[config.mk]
export PLATFORM = ihp-sg13g2
export DESIGN_NAME = jtkunio_gfx_rom_arb
export DESIGN_NICKNAME = d
export VERILOG_FILES = /design/src/rtl/jtkunio_gfx_rom_arb.sv
export SDC_FILE = /design/constraint.sdc
export NUM_CORES = 1
export LEC_CHECK = 0
export ABC_CLOCK_PERIOD_IN_PS = 3100
export BUFFER_PORTS_ARGS = -buffer_cell sg13g2_buf_2
export CAP_MARGIN = 0
export CORE_ASPECT_RATIO = 0.75
export CORE_MARGIN = 18
export CORE_UTILIZATION = 58
export CTS_CLUSTER_DIAMETER = 120
export CTS_CLUSTER_SIZE = 7
export DETAILED_ROUTE_END_ITERATION = 12
export PLACE_DENSITY = 0.9
export SYNTH_ARGS = -nofsm -noshare
export SYNTH_HDL_FRONTEND = slang
export SYNTH_SLANG_ARGS = --single-unit
[constraint.sdc]
create_clock -name clk -period 3.1 [get_ports clk]
set_input_delay 0.775 -clock clk [delete_from_list [all_inputs] [get_ports clk]]
set_output_delay 0.775 -clock clk [all_outputs]
set_load 0.01 [all_outputs]
[src/rtl/jtkunio_gfx_rom_arb.sv]
// Graphics ROM responder: char/scroll/object ports with one-entry tagged caches,
// arbitrated onto a single SDRAM read channel (fixed priority char > scr > obj).
module jtkunio_gfx_rom_arb #(
    parameter logic [21:0] CHAR_OFFSET = 22'h00000,
    parameter logic [21:0] SCR_OFFSET  = 22'h04000,
    parameter logic [21:0] OBJ_OFFSET  = 22'h24000
) (
    input  logic        clk,
    input  logic        rst_n,

    input  logic [13:0] char_addr,
    output logic [31:0] char_data,
    output logic        char_ok,

    input  logic [16:0] scr_addr,
    output logic [31:0] scr_data,
    output logic        scr_ok,

    input  logic        obj_cs,
    input  logic [17:0] obj_addr,
    output logic [31:0] obj_data,
    output logic        obj_ok,

    output logic [21:0] sdram_addr,
    output logic        sdram_req,
    input  logic        sdram_ack,
    input  logic        sdram_dst,
    input  logic [31:0] sdram_din
);

    localparam int NSLOT = 3;

    localparam logic [1:0] ST_IDLE = 2'd0;
    localparam logic [1:0] ST_ACK  = 2'd1;
    localparam logic [1:0] ST_DATA = 2'd2;

    // Slot storage: tags are kept at the widest client width (18 bits).
    logic [17:0]      tag_q  [NSLOT];
    logic [31:0]      data_q [NSLOT];
    logic [NSLOT-1:0] valid_q;

    logic [17:0]      addr_ext [NSLOT];
    logic [21:0]      offset   [NSLOT];
    logic [NSLOT-1:0] cs;
    logic [NSLOT-1:0] ok;
    logic [NSLOT-1:0] miss;

    logic [1:0]  state_q, state_d;
    logic [1:0]  sel_q, sel_d;
    logic [17:0] req_tag_q, req_tag_d;
    logic [21:0] sdram_addr_q, sdram_addr_d;
    logic        sdram_req_q, sdram_req_d;
    logic        fill_en;

    assign addr_ext[0] = {4'd0, char_addr};
    assign addr_ext[1] = {1'b0, scr_addr};
    assign addr_ext[2] = obj_addr;

    assign offset[0] = CHAR_OFFSET;
    assign offset[1] = SCR_OFFSET;
    assign offset[2] = OBJ_OFFSET;

    assign cs = {obj_cs, 2'b11};

    // Hit compare is against the live address so ok drops in the same cycle it changes.
    genvar gi;
    generate
        for (gi = 0; gi < NSLOT; gi++) begin : g_slot
            assign ok[gi]   = cs[gi] && valid_q[gi] && (tag_q[gi] == addr_ext[gi]);
            assign miss[gi] = cs[gi] && !ok[gi];
        end
    endgenerate

    assign char_data = data_q[0];
    assign scr_data  = data_q[1];
    assign obj_data  = data_q[2];
    assign char_ok   = ok[0];
    assign scr_ok    = ok[1];
    assign obj_ok    = ok[2];

    assign sdram_addr = sdram_addr_q;
    assign sdram_req  = sdram_req_q;

    always_comb begin
        state_d      = state_q;
        sel_d        = sel_q;
        req_tag_d    = req_tag_q;
        sdram_addr_d = sdram_addr_q;
        sdram_req_d  = sdram_req_q;
        fill_en      = 1'b0;
        case (state_q)
            ST_IDLE: begin
                if (|miss) begin
                    if (miss[0])      sel_d = 2'd0;
                    else if (miss[1]) sel_d = 2'd1;
                    else              sel_d = 2'd2;
                    req_tag_d    = addr_ext[sel_d];
                    sdram_addr_d = offset[sel_d] + {4'd0, addr_ext[sel_d]};
                    sdram_req_d  = 1'b1;
                    state_d      = ST_ACK;
                end
            end
            ST_ACK: begin
                if (sdram_ack) begin
                    sdram_req_d = 1'b0;
                    // Data may come back together with the ack.
                    if (sdram_dst) begin
                        fill_en = 1'b1;
                        state_d = ST_IDLE;
                    end else begin
                        state_d = ST_DATA;
                    end
                end
            end
            ST_DATA: begin
                if (sdram_dst) begin
                    fill_en = 1'b1;
                    state_d = ST_IDLE;
                end
            end
            default: state_d = ST_IDLE;
        endcase
    end

    always_ff @(posedge clk or negedge rst_n) begin
        if (!rst_n) begin
            state_q      <= ST_IDLE;
            sel_q        <= 2'd0;
            req_tag_q    <= '0;
            sdram_addr_q <= '0;
            sdram_req_q  <= 1'b0;
        end else begin
            state_q      <= state_d;
            sel_q        <= sel_d;
            req_tag_q    <= req_tag_d;
            sdram_addr_q <= sdram_addr_d;
            sdram_req_q  <= sdram_req_d;
        end
    end

    // The slot takes the latched request address as its tag, not the live input.
    always_ff @(posedge clk or negedge rst_n) begin
        if (!rst_n) begin
            for (int i = 0; i < NSLOT; i++) begin
                tag_q[i]  <= '0;
                data_q[i] <= '0;
            end
            valid_q <= '0;
        end else if (fill_en) begin
            tag_q[sel_q]   <= req_tag_q;
            data_q[sel_q]  <= sdram_din;
            valid_q[sel_q] <= 1'b1;
        end
    end

endmodule

==> impl_metrics.env <==
export IMPL_power_density_nw_per_um2=372
export IMPL_critPathMaxFanout=8
export IMPL_vias=5608
export IMPL_cpPeakStageDelay_ns=0.34
export IMPL_cpMaxStageDelayCell="and4_2"
export IMPL_fin_nets=977
export IMPL_start_util_pct=60.1
export IMPL_cp_end_kind="output port"
export IMPL_cts_resized=0
export IMPL_ys_seq_area_share_pct=61.3
export IMPL_startpoint_type="primary input"
export IMPL_nFillCells=890
export IMPL_clkLatencyLatePin_ns=0.37
export IMPL_area_delta_synth_final_pct=24.5
export IMPL_via_per_inst=6.23
export IMPL_finalSetupTns_ns=0
export IMPL_grt_pass1_vias=6149
export IMPL_critPathKind="in -> out"
export IMPL_cts_sinks=181
export IMPL_antenna_found_initial=0
export IMPL_grt_pass1_wl_um=47200
export IMPL_timing_hold_violations_final=0
export IMPL_syn_instance_count=610
export IMPL_fin_ws_ns=0.443
export IMPL_grt_overflow_total=0
export IMPL_hold_class="reg -> reg"
export IMPL_die_area_sq_um=37700
export IMPL_finalClockSkew_ns=0.00637
export IMPL_place_inst=840
export IMPL_cpMostUsedCell="buf_2"
export IMPL_coreArea_sq_um=24100
export IMPL_outcome="finished, violations left"
export IMPL_ir_worst_vdd_mv=13.9
export IMPL_yosys_warnings=1
export IMPL_io_pins=208
export IMPL_gp_congestion=0.586
export IMPL_clk_path_buf_depth=3
export IMPL_drv_fanout=1
export IMPL_hold_buffers=0
export IMPL_dp_hpwl_um=25200
export IMPL_clk_pin_slew_worst_paths_ns=0.03
export IMPL_drc=0
export IMPL_seq_area_sq_um=8870
export IMPL_htreeDepth=5
export IMPL_post_place_ws_ns=0.421
export IMPL_rows=35
export IMPL_grt_max_degree=17
export IMPL_drv_cap=0
export IMPL_cts_setup_buffers=0
export IMPL_synth_area_per_cell_sq_um=23.7
export IMPL_layout_drive_gt1_share_pct=28.9
export IMPL_num_antenna_cells=0
export IMPL_antenna_left=0
export IMPL_worst_endpoint_arrival_ns=1.88
export IMPL_multiInputGateArea_sq_um=5100
export IMPL_clockRootBuffer="buf_8"
export IMPL_ys_top_cells_by_area="dfrbpq_1, mux2_1, xor2_1"
export IMPL_dr_first_iter_drc_count=302
export IMPL_p_leak_nw=545
export IMPL_yosys_area_top_type_share_pct=61.3
export IMPL_rsz0062_at_grt="false"
export IMPL_period_needed_ns=2.66
export IMPL_wirelength_um=31900
export IMPL_period_share_pct=85.7
export IMPL_finalSetupViolCount=0
export IMPL_die_w_um=218
export IMPL_die_h_um=173
export IMPL_grtUsageTotal_pct=11.1
export IMPL_ys_types=31
export IMPL_drv_slew=0
export IMPL_first_pass_iters=4
export IMPL_violations="fanout limit"
export IMPL_yosys_area_top_type="dfrbpq_1"
export IMPL_worstPathCellList="buf_2, xor2_1, nor4_1, and4_2, buf_1, buf_2"
export IMPL_relSlewSlack_pct=87.4
export IMPL_ys_seq_elements=181
export IMPL_post_drt_wl_per_cell_um=35.5
export IMPL_cts_tree="built"
export IMPL_max_freq_mhz=376
export IMPL_required_ns=2.32
export IMPL_syn_area_sq_um=14500
export IMPL_stdcell_count=900
export IMPL_numCtsBuffers=49
export IMPL_worstMarginPinSlew_ns=0.315
export IMPL_nWellTaps=0
export IMPL_portBuffers=204
[per-layer routing]
metal | up-vias | GRT usage [%] | wire, um
Metal3 | 97 | 18.0 | 14600
Metal4 | 2 | 0.243 | 605
Metal2 | 2702 | 27.4 | 16700
Metal5 | - | 0 | 6
Metal1 | 2807 | - | -
[sequential cells by signal, indices dropped and copies added, names as in the netlist]
| name | flops |
|---|---|
| state_q | 2 |
| sdram_req | 1 |
| sel_q | 2 |
| obj_data | 32 |
| req_tag_q | 18 |
| scr_data | 32 |
| tag_q | 54 |
| char_data | 32 |
| valid_q | 3 |
| sdram_addr | 5 |
[cells in the mapped netlist]
| cell type | instances |
|---|---|
| tielo | 1 |
| nand2_2 | 1 |
| buf_4 | 1 |
| a21o_1 | 1 |
| nor4_1 | 8 |
| nand3_1 | 6 |
| buf_1 | 40 |
| nor4_2 | 1 |
| mux2_1 | 162 |
| buf_8 | 4 |
| a21oi_1 | 17 |
| or2_1 | 2 |
| inv_8 | 1 |
| xnor2_1 | 19 |
| buf_2 | 2 |
| nor2_1 | 5 |
| nand3b_1 | 5 |
| a22oi_1 | 4 |
| nand4_1 | 6 |
| o21ai_1 | 30 |
| nand2_1 | 39 |
| nor2b_1 | 17 |
| and4_2 | 1 |
| nand2b_1 | 6 |
| or3_1 | 1 |
| inv_1 | 10 |
| dfrbpq_1 | 181 |
| xor2_1 | 31 |
| nor3_1 | 2 |
| and2_1 | 5 |
| a21oi_2 | 1 |
[final timing paths]
| kind | start | slack, ns | endpoint | depth (start not counted) |
|---|---|---|---|---|
| worst max-delay path | char_addr[11] | 0.44 | char_ok | 6 |
| max in group asynchronous | rst_n | 1.60 | obj_data[0] | 5 |
| min in group asynchronous | rst_n | 0.70 | scr_data[18] | 1 |
| worst min-delay path | sdram_addr[14] | 0.29 | sdram_addr[14] | 2 |
| worst min register to register | sdram_addr[14] | 0.29 | sdram_addr[14] | 2 |
| worst max register to register | tag_q[29] | 1.05 | req_tag_q[6] | 10 |
[logic make-up (layout without fill, tap and decap cells)]
| family | after synthesis | in the layout | synth area share [%] |
|---|---|---|---|
| AOI/OAI and AO/OA | 53 | 53 | 3.44 |
| xor gates and xnor gates | 50 | 50 | 5.02 |
| buffers and inverters | 58 | 346 | 3.39 |
| DFF | 181 | 181 | 61.3 |
| muxes | 162 | 162 | 20.3 |
| other | 1 | 3 | 0.0502 |
| and+or+nand+nor | 105 | 105 | 6.51 |
[area by class of cell]
type | count | area share, %
flip-flops and latches | 181 | 49.2
repair buffers | 275 | 13.3
tie cells | 3 | 0.121
multi-input cells | 370 | 28.3
clock inverters | 11 | 0.332
inverters | 11 | 0.403
clock buffers | 49 | 8.35
[stage by stage]
stage | area (sq um) | total power, mW | util (%) | hold WS, ns
2_1_floorplan | 14500 | 4.09 | - | 0.262
3_3_place_gp | 16500 | 4.40 | 68.4 | 0.279
3_5_place_dp | 16500 | 4.44 | 68.4 | 0.282
4_1_cts | 18000 | 6.71 | 74.9 | 0.289
5_1_grt | 18000 | 6.90 | 74.9 | 0.304
6_report | 18000 | 6.71 | 74.9 | 0.289
[cell usage in the layout, fill, tap and decap left out, types with 16 or more instances in the layout]
cell type	n
mux2_1	162
buf_2	204
buf_8	34
dfrbpq_1	181
inv_1	21
a21oi_1	17
xor2_1	31
xnor2_1	19
nand2_1	39
buf_1	69
nor2b_1	17
buf_16	16
o21ai_1	30
[where the power goes]
group | internal [mW] | switching [mW]
Combinational | 0.349 | 0.321
Sequential | 3.58 | 0.163
Clock | 1.54 | 0.748
Total | 5.47 | 1.23
[worst max-delay path: cells and delay by family]
kind	cells	cell delay, ns
buffers and inverters	3	0.38
XOR/XNOR	1	0.10
AND/OR/NAND/NOR	2	0.63
Power figures use the tool's default switching activity.
